File: config.mk
export PLATFORM = ihp-sg13g2
export DESIGN_NAME = axi_channel_monitor
export DESIGN_NICKNAME = d
export VERILOG_FILES = /design/src/rtl/axi_mon_pkg.sv /design/src/rtl/axi_mon_len_fifo.sv /design/src/rtl/axi_channel_monitor.sv
export SDC_FILE = /design/constraint.sdc
export NUM_CORES = 2
export LEC_CHECK = 0
export BUFFER_PORTS_ARGS = -buffer_cell sg13g2_buf_2
export CAP_MARGIN = 5
export CELL_PAD_IN_SITES_DETAIL_PLACEMENT = 1
export CELL_PAD_IN_SITES_GLOBAL_PLACEMENT = 2
export CORE_ASPECT_RATIO = 1.4
export CORE_MARGIN = 24
export CORE_UTILIZATION = 43
export CTS_CLUSTER_DIAMETER = 200
export CTS_CLUSTER_SIZE = 8
export DETAILED_ROUTE_END_ITERATION = 10
export HOLD_SLACK_MARGIN = 0.1
export PLACE_DENSITY = 0.82
export SETUP_SLACK_MARGIN = 0.1
export SLEW_MARGIN = 20
export SYNTH_ARGS = -nofsm -noshare
export SYNTH_HDL_FRONTEND = slang
export SYNTH_SLANG_ARGS = --single-unit
File: constraint.sdc
create_clock -name clk -period 6.6 [get_ports clk]
set_input_delay 0.33 -clock clk [delete_from_list [all_inputs] [get_ports clk]]
set_output_delay 0.33 -clock clk [all_outputs]
set_load 0.02 [all_outputs]
File: src/rtl/axi_mon_pkg.sv
// Shared definitions for the passive AXI4 channel monitor: error bit map and statistic codes.
package axi_mon_pkg;

  localparam int unsigned ERR_W = 13;

  // err_vec bit positions; bits 0..3 follow the AW/W/AR/R channel order
  localparam int unsigned ErrAwDrop       = 0;
  localparam int unsigned ErrWDrop        = 1;
  localparam int unsigned ErrArDrop       = 2;
  localparam int unsigned ErrRDrop        = 3;
  localparam int unsigned ErrAwAddr       = 4;
  localparam int unsigned ErrArAddr       = 5;
  localparam int unsigned ErrWLen         = 6;
  localparam int unsigned ErrRLen         = 7;
  localparam int unsigned ErrStallTimeout = 8;
  localparam int unsigned ErrOverflow     = 9;
  localparam int unsigned ErrBNoOut       = 10;
  localparam int unsigned ErrRNoOut       = 11;
  localparam int unsigned ErrWNoLen       = 12;

  typedef enum logic [3:0] {
    StatAwXfer  = 4'd0,
    StatWXfer   = 4'd1,
    StatBXfer   = 4'd2,
    StatArXfer  = 4'd3,
    StatRXfer   = 4'd4,
    StatAwStall = 4'd5,
    StatWStall  = 4'd6,
    StatArStall = 4'd7,
    StatRStall  = 4'd8,
    StatMaxRun  = 4'd9,
    StatWrOut   = 4'd10,
    StatRdOut   = 4'd11
  } stat_sel_e;

endpackage

File: src/rtl/axi_mon_len_fifo.sv
// Burst-length FIFO (8-bit entries); a push while full is dropped unless a pop frees the slot.
module axi_mon_len_fifo #(
  parameter int unsigned Depth = 16  // power of two, >= 2
) (
  input  logic       clk,
  input  logic       rst_n,
  input  logic       push,
  input  logic       pop,
  input  logic [7:0] din,
  output logic       full,
  output logic       empty,
  output logic [7:0] head
);

  localparam int unsigned AddrW = $clog2(Depth);
  localparam int unsigned PtrW  = AddrW + 1;

  logic [PtrW-1:0] wr_ptr_q, rd_ptr_q;
  logic [7:0]      mem_q [Depth];
  logic            do_push, do_pop;

  assign empty   = (wr_ptr_q == rd_ptr_q);
  assign full    = (wr_ptr_q[AddrW] != rd_ptr_q[AddrW]) &&
                   (wr_ptr_q[AddrW-1:0] == rd_ptr_q[AddrW-1:0]);
  assign do_pop  = pop & ~empty;
  assign do_push = push & (~full | do_pop);
  assign head    = mem_q[rd_ptr_q[AddrW-1:0]];

  always_ff @(posedge clk) begin
    if (!rst_n) begin
      wr_ptr_q <= '0;
      rd_ptr_q <= '0;
    end else begin
      if (do_push) wr_ptr_q <= wr_ptr_q + PtrW'(1);
      if (do_pop)  rd_ptr_q <= rd_ptr_q + PtrW'(1);
    end
  end

  always_ff @(posedge clk) begin
    if (do_push) mem_q[wr_ptr_q[AddrW-1:0]] <= din;
  end

endmodule

File: src/rtl/axi_channel_monitor.sv
// Passive AXI4 monitor: saturating statistics, burst tracking and sticky protocol errors.
// Define AXI_MON_LOG_EN for a simulation-only transfer/error trace.
module axi_channel_monitor
  import axi_mon_pkg::*;
#(
  parameter int unsigned AXI_ADDR_WIDTH  = 32,
  parameter int unsigned CNT_WIDTH       = 32,
  parameter int unsigned STALL_TIMEOUT   = 256,
  parameter int unsigned MAX_OUTSTANDING = 16
) (
  input  logic                      clk,
  input  logic                      rst_n,
  input  logic                      aw_valid,
  input  logic                      aw_ready,
  input  logic [AXI_ADDR_WIDTH-1:0] aw_addr,
  input  logic [7:0]                aw_len,
  input  logic                      w_valid,
  input  logic                      w_ready,
  input  logic                      w_last,
  input  logic                      b_valid,
  input  logic                      b_ready,
  input  logic                      ar_valid,
  input  logic                      ar_ready,
  input  logic [AXI_ADDR_WIDTH-1:0] ar_addr,
  input  logic [7:0]                ar_len,
  input  logic                      r_valid,
  input  logic                      r_ready,
  input  logic                      r_last,
  input  logic                      clear_stats,
  input  logic [3:0]                stat_sel,
  output logic [CNT_WIDTH-1:0]      stat_data,
  output logic [ERR_W-1:0]          err_vec,
  output logic                      err_any
);

  localparam int unsigned NumXfer  = 5;
  localparam int unsigned NumStall = 4;

  typedef logic [CNT_WIDTH-1:0] cnt_t;
  localparam cnt_t CntMax  = '1;
  localparam cnt_t CntOne  = cnt_t'(1);
  localparam cnt_t Timeout = cnt_t'(STALL_TIMEOUT);

  logic aw_fire, w_fire, b_fire, ar_fire, r_fire, w_last_fire, r_last_fire;
  logic [NumXfer-1:0]  xfer_fire;
  logic [NumStall-1:0] ch_valid, ch_ready, ch_stall;

  assign aw_fire     = aw_valid & aw_ready;
  assign w_fire      = w_valid & w_ready;
  assign b_fire      = b_valid & b_ready;
  assign ar_fire     = ar_valid & ar_ready;
  assign r_fire      = r_valid & r_ready;
  assign w_last_fire = w_fire & w_last;
  assign r_last_fire = r_fire & r_last;
  assign xfer_fire   = {r_fire, ar_fire, b_fire, w_fire, aw_fire};
  assign ch_valid    = {r_valid, ar_valid, w_valid, aw_valid};
  assign ch_ready    = {r_ready, ar_ready, w_ready, aw_ready};
  assign ch_stall    = ch_valid & ~ch_ready;

  logic [NumXfer-1:0][CNT_WIDTH-1:0]  xfer_q, xfer_d;
  logic [NumStall-1:0][CNT_WIDTH-1:0] stall_q, stall_d, run_q, run_d;
  cnt_t                               max_q, max_d, wr_out_q, wr_out_d, rd_out_q, rd_out_d;
  logic [8:0]                         w_beat_q, w_beat_d, r_beat_q, r_beat_d;
  logic [NumStall-1:0]                stall_prev_q;
  logic [AXI_ADDR_WIDTH-1:0]          aw_addr_q, ar_addr_q;
  logic [ERR_W-1:0]                   err_q, err_d, err_set;
  cnt_t                               stat_q, stat_d;
  logic                               err_any_q;

  // Length FIFOs; an AW/AR arriving with the closing xLAST on an empty FIFO bypasses it
  logic       aw_push, aw_pop, aw_full, aw_empty, aw_bypass;
  logic       ar_push, ar_pop, ar_full, ar_empty, ar_bypass;
  logic [7:0] aw_head, ar_head, w_len, r_len;

  assign aw_bypass = w_last_fire & aw_empty & aw_fire;
  assign aw_pop    = w_last_fire & ~aw_empty;
  assign aw_push   = aw_fire & ~aw_bypass;
  assign ar_bypass = r_last_fire & ar_empty & ar_fire;
  assign ar_pop    = r_last_fire & ~ar_empty;
  assign ar_push   = ar_fire & ~ar_bypass;
  assign w_len     = aw_empty ? aw_len : aw_head;
  assign r_len     = ar_empty ? ar_len : ar_head;

  axi_mon_len_fifo #(
    .Depth (MAX_OUTSTANDING)
  ) u_aw_fifo (
    .clk   (clk),
    .rst_n (rst_n),
    .push  (aw_push),
    .pop   (aw_pop),
    .din   (aw_len),
    .full  (aw_full),
    .empty (aw_empty),
    .head  (aw_head)
  );

  axi_mon_len_fifo #(
    .Depth (MAX_OUTSTANDING)
  ) u_ar_fifo (
    .clk   (clk),
    .rst_n (rst_n),
    .push  (ar_push),
    .pop   (ar_pop),
    .din   (ar_len),
    .full  (ar_full),
    .empty (ar_empty),
    .head  (ar_head)
  );

  always_comb begin
    err_set = '0;
    max_d   = max_q;
    for (int i = 0; i < NumXfer; i++) begin
      xfer_d[i] = (xfer_fire[i] && xfer_q[i] != CntMax) ? xfer_q[i] + CntOne : xfer_q[i];
    end
    for (int i = 0; i < NumStall; i++) begin
      stall_d[i] = (ch_stall[i] && stall_q[i] != CntMax) ? stall_q[i] + CntOne : stall_q[i];
      if (ch_stall[i]) begin
        run_d[i] = (run_q[i] != CntMax) ? run_q[i] + CntOne : run_q[i];
      end else begin
        run_d[i] = '0;
      end
      if (run_d[i] > max_d) max_d = run_d[i];
      if (ch_stall[i] && run_d[i] == Timeout) err_set[ErrStallTimeout] = 1'b1;
      if (stall_prev_q[i] && !ch_valid[i]) err_set[i] = 1'b1;
    end
    err_set[ErrAwAddr] = stall_prev_q[0] & aw_valid & (aw_addr != aw_addr_q);
    err_set[ErrArAddr] = stall_prev_q[2] & ar_valid & (ar_addr != ar_addr_q);

    // Beat counters hold beats-1 at the closing beat, matching AxLEN encoding
    w_beat_d = w_beat_q;
    if (w_last_fire)                       w_beat_d = '0;
    else if (w_fire && w_beat_q != '1)     w_beat_d = w_beat_q + 9'd1;
    r_beat_d = r_beat_q;
    if (r_last_fire)                       r_beat_d = '0;
    else if (r_fire && r_beat_q != '1)     r_beat_d = r_beat_q + 9'd1;

    err_set[ErrWLen]     = (aw_pop | aw_bypass) & (w_beat_q != {1'b0, w_len});
    err_set[ErrRLen]     = (ar_pop | ar_bypass) & (r_beat_q != {1'b0, r_len});
    err_set[ErrWNoLen]   = w_last_fire & ~aw_pop & ~aw_bypass;
    err_set[ErrOverflow] = (aw_push & aw_full & ~aw_pop) | (ar_push & ar_full & ~ar_pop);
    err_set[ErrBNoOut]   = b_fire & (wr_out_q == '0);
    err_set[ErrRNoOut]   = r_last_fire & (rd_out_q == '0);

    wr_out_d = wr_out_q;
    if (aw_fire && !b_fire) begin
      if (wr_out_q != CntMax) wr_out_d = wr_out_q + CntOne;
    end else if (b_fire && !aw_fire && wr_out_q != '0) begin
      wr_out_d = wr_out_q - CntOne;
    end
    rd_out_d = rd_out_q;
    if (ar_fire && !r_last_fire) begin
      if (rd_out_q != CntMax) rd_out_d = rd_out_q + CntOne;
    end else if (r_last_fire && !ar_fire && rd_out_q != '0) begin
      rd_out_d = rd_out_q - CntOne;
    end

    err_d = err_q | err_set;

    // Clear wins over same-cycle increments; tracking state is left intact
    if (clear_stats) begin
      xfer_d  = '0;
      stall_d = '0;
      max_d   = '0;
      err_d   = '0;
    end

    case (stat_sel)
      StatAwXfer:  stat_d = xfer_q[0];
      StatWXfer:   stat_d = xfer_q[1];
      StatBXfer:   stat_d = xfer_q[2];
      StatArXfer:  stat_d = xfer_q[3];
      StatRXfer:   stat_d = xfer_q[4];
      StatAwStall: stat_d = stall_q[0];
      StatWStall:  stat_d = stall_q[1];
      StatArStall: stat_d = stall_q[2];
      StatRStall:  stat_d = stall_q[3];
      StatMaxRun:  stat_d = max_q;
      StatWrOut:   stat_d = wr_out_q;
      StatRdOut:   stat_d = rd_out_q;
      default:     stat_d = '0;
    endcase
  end

  always_ff @(posedge clk) begin
    if (!rst_n) begin
      xfer_q       <= '0;
      stall_q      <= '0;
      run_q        <= '0;
      max_q        <= '0;
      wr_out_q     <= '0;
      rd_out_q     <= '0;
      w_beat_q     <= '0;
      r_beat_q     <= '0;
      stall_prev_q <= '0;
      aw_addr_q    <= '0;
      ar_addr_q    <= '0;
      err_q        <= '0;
      stat_q       <= '0;
      err_any_q    <= 1'b0;
    end else begin
      xfer_q       <= xfer_d;
      stall_q      <= stall_d;
      run_q        <= run_d;
      max_q        <= max_d;
      wr_out_q     <= wr_out_d;
      rd_out_q     <= rd_out_d;
      w_beat_q     <= w_beat_d;
      r_beat_q     <= r_beat_d;
      stall_prev_q <= ch_stall;
      aw_addr_q    <= aw_addr;
      ar_addr_q    <= ar_addr;
      err_q        <= err_d;
      stat_q       <= stat_d;
      err_any_q    <= |err_q;
    end
  end

  assign stat_data = stat_q;
  assign err_vec   = err_q;
  assign err_any   = err_any_q;

`ifdef AXI_MON_LOG_EN
  function automatic string chan_name(int idx);
    case (idx)
      0:       return "AW";
      1:       return "W";
      2:       return "AR";
      default: return "R";
    endcase
  endfunction

  always @(posedge clk) begin
    if (rst_n) begin
      if (aw_fire) $display("%0t axi_mon AW addr=%h len=%0d", $time, aw_addr, aw_len);
      if (w_fire)  $display("%0t axi_mon W last=%0b", $time, w_last);
      if (b_fire)  $display("%0t axi_mon B", $time);
      if (ar_fire) $display("%0t axi_mon AR addr=%h len=%0d", $time, ar_addr, ar_len);
      if (r_fire)  $display("%0t axi_mon R last=%0b", $time, r_last);
      for (int i = 0; i < NumStall; i++) begin
        if (ch_stall[i] && run_d[i] == Timeout)
          $display("%0t axi_mon %s stall timeout", $time, chan_name(i));
      end
      for (int i = 0; i < ERR_W; i++) begin
        if (err_set[i] && !err_q[i] && !clear_stats)
          $display("%0t axi_mon err_vec[%0d] raised", $time, i);
      end
    end
  end
`endif

endmodule

Word level (Yosys, flattened, before mapping):

Memories as Yosys holds them, arrays and structs flattened. A register that Yosys moved wholly into a read port is not among the register bits.
Cells that the tools add are included.

* register bits: 664
* bits in writable memories: 256
* input port bits: 99
* logic and storage cells: 236
* memories: 2

Memory list
* u_ar_fifo.mem_q: words 16, width 8, rd ports 1, clocked after Yosys merged registers in 1, write ports 1, line axi_mon_len_fifo.sv:19 `logic [7:0] mem_q [Depth];`
* u_aw_fifo.mem_q: words 16, width 8, rd ports 1, clocked after Yosys merged registers in 1, write ports 1, line axi_mon_len_fifo.sv:19

* $add $sub $neg: 23
* magnitude comparators: 4
* equal/unequal tests: 44
* muxes and demuxes: 37
* bitwise logic cells: 50
* reductions and logical operators: 48

Operators by type and width (count)
* 32-bit two-way mux: 18
* 32-bit by 1-bit adder with 32-bit output, second input constant: 15
* 32-bit inequality test, second input constant: 15
* 32-bit case mux with 12 select lines: 1
* 32-bit by 9-bit == test with 1-bit output, second input constant: 4
* 32-bit greater-than comparator: 4
* 32-bit zero test: 2
* 32-bit inequality test: 2
* 32-bit nonzero test: 2
* 32-bit by 1-bit subtractor with 32-bit output, second input constant: 2
* 1-bit AND: 33
* 1-bit logical AND: 27
* 5-bit by 1-bit adder with 5-bit output, second input constant: 4
* 9-bit by 1-bit adder with 9-bit output, second input constant: 2
* 9-bit by 8-bit inequality test with 1-bit output: 2
* 9-bit inequality test, second input constant: 2
* 4-bit by 3-bit == test with 1-bit output, second input constant: 4
* 4-bit == test, second input constant: 4
* 4-bit two-way mux: 4
* 8-bit two-way mux: 2
* 13-bit OR: 1
* 13-bit OR reduction: 1
* 1-bit two-way mux: 12
* 5-bit == test: 2
* other kinds (14): 41

Longest topological paths before layout:

* word-level depth: 11
* depth in mapped cells: 52
* gate-level depth less buffers: 29

Hierarchy:

From an unflattened synthesis, not the netlist that was laid out.

* cells, all modules: 6820
* area total of the unflattened synthesis: 107887.9 µm²

By module, submodules not included
* axi_channel_monitor: times used 1, cells an instance 5834, area each 82282.5 µm²
* axi_mon_len_fifo at u_aw_fifo: times used 1, cells an instance 493, area each 12803.6 µm²
* axi_mon_len_fifo at u_ar_fifo: times used 1, cells an instance 493, area each 12801.8 µm²

Least setup slack after synthesis:

No wires, ideal clock.

* path type: register to register
* from: reg run_q[2] (netlist name)
* to: reg max_q[1]
* arrival time: 5647 ps
* required time: 6478 ps
* setup slack: 832 ps
* cell stages (with the launch flop): 49
* clock period less this slack: 5768 ps
* cells stage by stage: dfrbpq_1 buf_4 nand4_1 buf_2 nor4_2 buf_2 nand4_1 a221oi_1 buf_2 xnor2_1 nand4_1 or4_1 buf_4 or2_1 buf_4 o21ai_1 buf_8 and2_1 [13 not listed] mux2_1 nor4_1 nand4_1 buf_4 a21o_1 o21ai_1 nand3_1 buf_4 buf_16 buf_8 or4_1 a221oi_1 nand4_1 and4_1 a21oi_2 buf_8 buf_16 mux2_1

* longest elaborated chain between the ends: 11
* elaborated cells on any way between the ends: 12
* classes of those cells: add/sub: 1; order compare: 4; eq/ne: 1; mux: 6

RTL lines
* start, declared: line axi_channel_monitor.sv:61 `logic [NumStall-1:0][CNT_WIDTH-1:0] stall_q, stall_d, run_q, run_d;`
* start signal, assigned: line axi_channel_monitor.sv:204 `run_q <= run_d;`
* 32-bit by 1-bit adder with 32-bit output / 32-bit inequality test (equally long branches): line axi_channel_monitor.sv:119 `run_d[i] = (run_q[i] != CntMax) ? run_q[i] + CntOne : run_q[i];`
* 32-bit two-way mux *: line axi_channel_monitor.sv:119
* 32-bit two-way mux *: line axi_channel_monitor.sv:118 `if (ch_stall[i]) begin`
* 32-bit greater-than comparator: line axi_channel_monitor.sv:123 `if (run_d[i] > max_d) max_d = run_d[i];`
* 32-bit two-way mux *: line axi_channel_monitor.sv:123
* 32-bit greater-than comparator: line axi_channel_monitor.sv:123
* 32-bit two-way mux *: line axi_channel_monitor.sv:123
* 32-bit greater-than comparator: line axi_channel_monitor.sv:123
* 32-bit two-way mux *: line axi_channel_monitor.sv:123
* 32-bit greater-than comparator: line axi_channel_monitor.sv:123
* 32-bit two-way mux *: line axi_channel_monitor.sv:123
* end signal, assigned: line axi_channel_monitor.sv:205 `max_q <= max_d;`
* end, declared: line axi_channel_monitor.sv:62 `cnt_t max_q, max_d, wr_out_q, wr_out_d, rd_out_q, rd_out_d;`

Mark *: on every way between the ends. The rest lies on a longest branch, timed or not.
A chain may end at the register's enable or synchronous reset.

Worst setup path in the final report:

* from: reg run_q[12] (netlist name)
* to: reg max_q[26]

Same word-level chain as after synthesis.

==> impl_metrics.env <==
export IMPL_reg2reg_to="max_q[26]$_SDFF_PP0_"
export IMPL_critPathLaunchType="flip-flop"
export IMPL_first_iter_violations=3935
export IMPL_dp_cells=7357
export IMPL_coreArea_um2=244000
export IMPL_worstPathRequired_ps=6910
export IMPL_ant_nets=0
export IMPL_clock_sinks=928
export IMPL_drc=0
export IMPL_min_to="err_vec[1]$_SDFF_PP0_"
export IMPL_hold_class="in -> reg"
export IMPL_antenna_found_initial=2
export IMPL_pin_count=145
export IMPL_fin_skew_ps=25.9
export IMPL_synthCells=6680
export IMPL_drive_gt1_share_pct=6.76
export IMPL_wire_per_inst_um=38.5
export IMPL_grt_pass1_wl_mm=425
export IMPL_peakVddDrop_mv=8.52
export IMPL_critPathKind="reg -> reg"
export IMPL_rsz0062_at_grt="yes"
export IMPL_slew_viol_final=0
export IMPL_well_tap_count=0
export IMPL_placedInstanceArea_um2=110000
export IMPL_finalHoldViolations=0
export IMPL_vias=50900
export IMPL_drv_fanout=1
export IMPL_layout_nets=7865
export IMPL_max_cap_violations=0
export IMPL_grt_pass1_vias=50900
export IMPL_synth_comb_area_leader="simple AND/OR/NAND/NOR gates"
export IMPL_leakagePower_nw=7610
export IMPL_period_share_pct=98.2
export IMPL_violations="max-fanout violations"
export IMPL_cts_tree="done"
export IMPL_place_gp_congestion=0.570
export IMPL_clk_latency_ps=440
export IMPL_cts_root_buffer="buf_16"
export IMPL_fin_tns_setup_ps=0
export IMPL_internal_power_mw=14.0
export IMPL_clk_pin_slew_ps=30
export IMPL_synth_compound_area_share_pct=9.23
export IMPL_die_x_um=467
export IMPL_initial_core_util_pct=43.4
export IMPL_grt_overflow=0
export IMPL_r2r_setup_slack_ps=120
export IMPL_clock_fmax_mhz=154
export IMPL_area_delta_synth_final_pct=14.9
export IMPL_synthMuxAreaShare_pct=9.29
export IMPL_grt_max_degree=17
export IMPL_swShare_pct=23.3
export IMPL_arrival_ps=6800
export IMPL_postLayoutCellArea_um2=122000
export IMPL_synthXorXnorAreaFrac_pct=8.97
export IMPL_period_minus_slack_ps=6480
export IMPL_rows=154
export IMPL_ys_warn_count=1
export IMPL_cp_slowest_stage_delay_ps=330
export IMPL_place_ws_ps=-260
export IMPL_worstMarginPinSlew_ps=1340
export IMPL_htree_levels=5
export IMPL_switchingPower_mw=4.26
export IMPL_slowest_stage="a221oi_1"
export IMPL_cp_end_kind="flip-flop"
export IMPL_maxSlewHeadroom_pct=46.4
export IMPL_synth_cell_types=40
export IMPL_fp_dieH_um=635
export IMPL_netlist_area_um2=106000
export IMPL_final_util_pct=49.8
export IMPL_dieArea_um2=297000
export IMPL_status="finished, violations left"
export IMPL_worstHoldPathCells=4
export IMPL_hp_start="w_valid"
export IMPL_whs_ps=218
export IMPL_place_hpwl_mm=240
export IMPL_finalPower_mw=18.2
export IMPL_p_clk_share_pct=31.9
export IMPL_avgViaCountPerCell=6.54
export IMPL_drt_pass1_iter_count=5
export IMPL_p_per_area_nw_per_um2=150
export IMPL_worst_slack_ps=119
export IMPL_r2r_start="run_q[12]$_SDFF_PN0_"
export IMPL_finalSetupViolCount=0
export IMPL_grt_util_all_layers_pct=12.7
export IMPL_syn_area_per_cell_um2=15.8
export IMPL_antennaDiodeCount=0
export IMPL_p_comb_share_pct=23.8
export IMPL_fin_cells=7776
export IMPL_ys_ff_latch=928
export IMPL_r2r_cells=41
export IMPL_worst_path_max_fanout=8
export IMPL_drt_total_wl_mm=299
export IMPL_port_buffers=144
export IMPL_cts_buffers_inserted=165
export IMPL_yosysSeqAreaShare_pct=43.0
export IMPL_cts_buffer_depth=4
export IMPL_power_frac_seq_pct=44.3
export IMPL_synthSimpleGateAreaFrac_pct=21.1
layer usage:
metal / part of all wire (%) / wire, µm / GRT usage, % / vias to the layer above
Metal5: 0.15 / 463 / 0.0503 / -
Metal4: 8.9 / 26700 / 2.07 / 26
Metal3: 39 / 118000 / 18.1 / 2043
Metal2: 52 / 154000 / 31.9 / 24200
Metal1: - / - / - / 24600
cell families after synthesis:
logic type	count (synthesis)
other cells	1
buf+inv	1134
xor+xnor	654
compound gates	955
simple gates	2553
flops	928
mux	455
final cells by class:
type,instances,area [µm²]
Fill cell,16200,122000
Multi-Input combinational cell,4617,51700
Sequential cell,928,45500
Timing Repair Buffer,974,8780
Clock buffer,177,8030
Tie cell,928,6740
Inverter,152,827
cell usage after synthesis, drive strengths merged:
cell | count | area, µm²
nand2b | 100 | 907
or2 | 47 | 426
mux2 | 376 | 6820
or3 | 28 | 357
mux4 | 79 | 3010
nand3b | 24 | 305
nand4 | 186 | 2020
and4 | 72 | 1050
or4 | 21 | 305
inv | 152 | 827
dfrbpq | 928 | 45500
xnor2 | 412 | 5980
and2 | 229 | 2080
nor2 | 861 | 6250
nand2 | 437 | 3190
buf | 982 | 8110
nor4 | 103 | 1240
and3 | 40 | 508
tiehi | 1 | 7.26
o21ai | 239 | 2170
nor2b | 51 | 463
nand3 | 230 | 2090
a22oi | 269 | 2920
nor3 | 124 | 1150
a221oi | 64 | 929
a21o | 73 | 929
xor2 | 242 | 3510
a21oi | 310 | 2830
sequential cells by signal, indices dropped and copies added (netlist names), 9 cells and up, named ones only:
register / flops
ar_addr_q: 32
aw_addr_q: 32
err_vec: 13
max_q: 32
r_beat_q: 9
rd_out_q: 32
run_q: 128
stall_q: 128
stat_data: 32
u_ar_fifo.mem_q: 128
u_aw_fifo.mem_q: 128
w_beat_q: 9
wr_out_q: 32
xfer_q: 160
what timing repair did:
item / 4_1_cts / 5_1_grt
gates resized for setup: 15 / 125
setup buffers: 24 / 138
endpoints found under the setup margin: 31 / 31
hold endpoints to repair: 112 / 0
hold buffers: 80 / 0
pin swaps: 23 / 93
power groups by stage:
stage	combinational, mW	sequential, mW	clock, mW
global placement	3.59	8.13	0
floorplan	3.35	7.99	0
finish	4.34	8.08	5.82
CTS	3.76	8.08	5.86
detailed placement	3.65	8.14	0
global route	4.61	8.09	6.09
cells in the final DEF, fill, tap and decap left out, drive strengths merged, types with 47 or more instances in the layout:
master and instances:
and4 72, a22oi 269, nand4 186, dfrbpq 928
inv 152, a21o 73, mux2 376, or2 47
tiehi 928, buf 1071, xnor2 412, and2 229
nand2b 100, a21oi 310, nor2b 51, nor3 124
nand3 230, mux4 79, a221oi 64, dlygate4sd3 80
nor4 103, xor2 242, o21ai 239, nor2 861
nand2 437
critical path, delay by kind of cell (launching register included):
family                 cells  cell delay [ps]
buffers and inverters     13             1440
multiplexers               2              320
AO/OA/AOI/OAI              9             1510
flip-flops                 1              230
XOR/XNOR                   1              120
AND/OR/NAND/NOR           16             2760
worst max-delay path by stage:
| stage | slack, ps | end | start | cells past startpoint |
|---|---|---|---|---|
| after floorplan | 830 | max_q[1]$_SDFF_PP0_ | run_q[2]$_SDFF_PN0_ | 48 |
| after global placement | -60 | max_q[18]$_SDFF_PP0_ | run_q[2]$_SDFF_PN0_ | 39 |
| after detailed placement | -260 | max_q[18]$_SDFF_PP0_ | run_q[2]$_SDFF_PN0_ | 40 |
| after CTS | 100 | max_q[18]$_SDFF_PP0_ | run_q[2]$_SDFF_PN0_ | 41 |
| after global routing | -150 | max_q[8]$_SDFF_PP0_ | run_q[13]$_SDFF_PN0_ | 47 |
| final | 120 | max_q[26]$_SDFF_PP0_ | run_q[12]$_SDFF_PN0_ | 41 |
(Power assumes the default switching activity.)
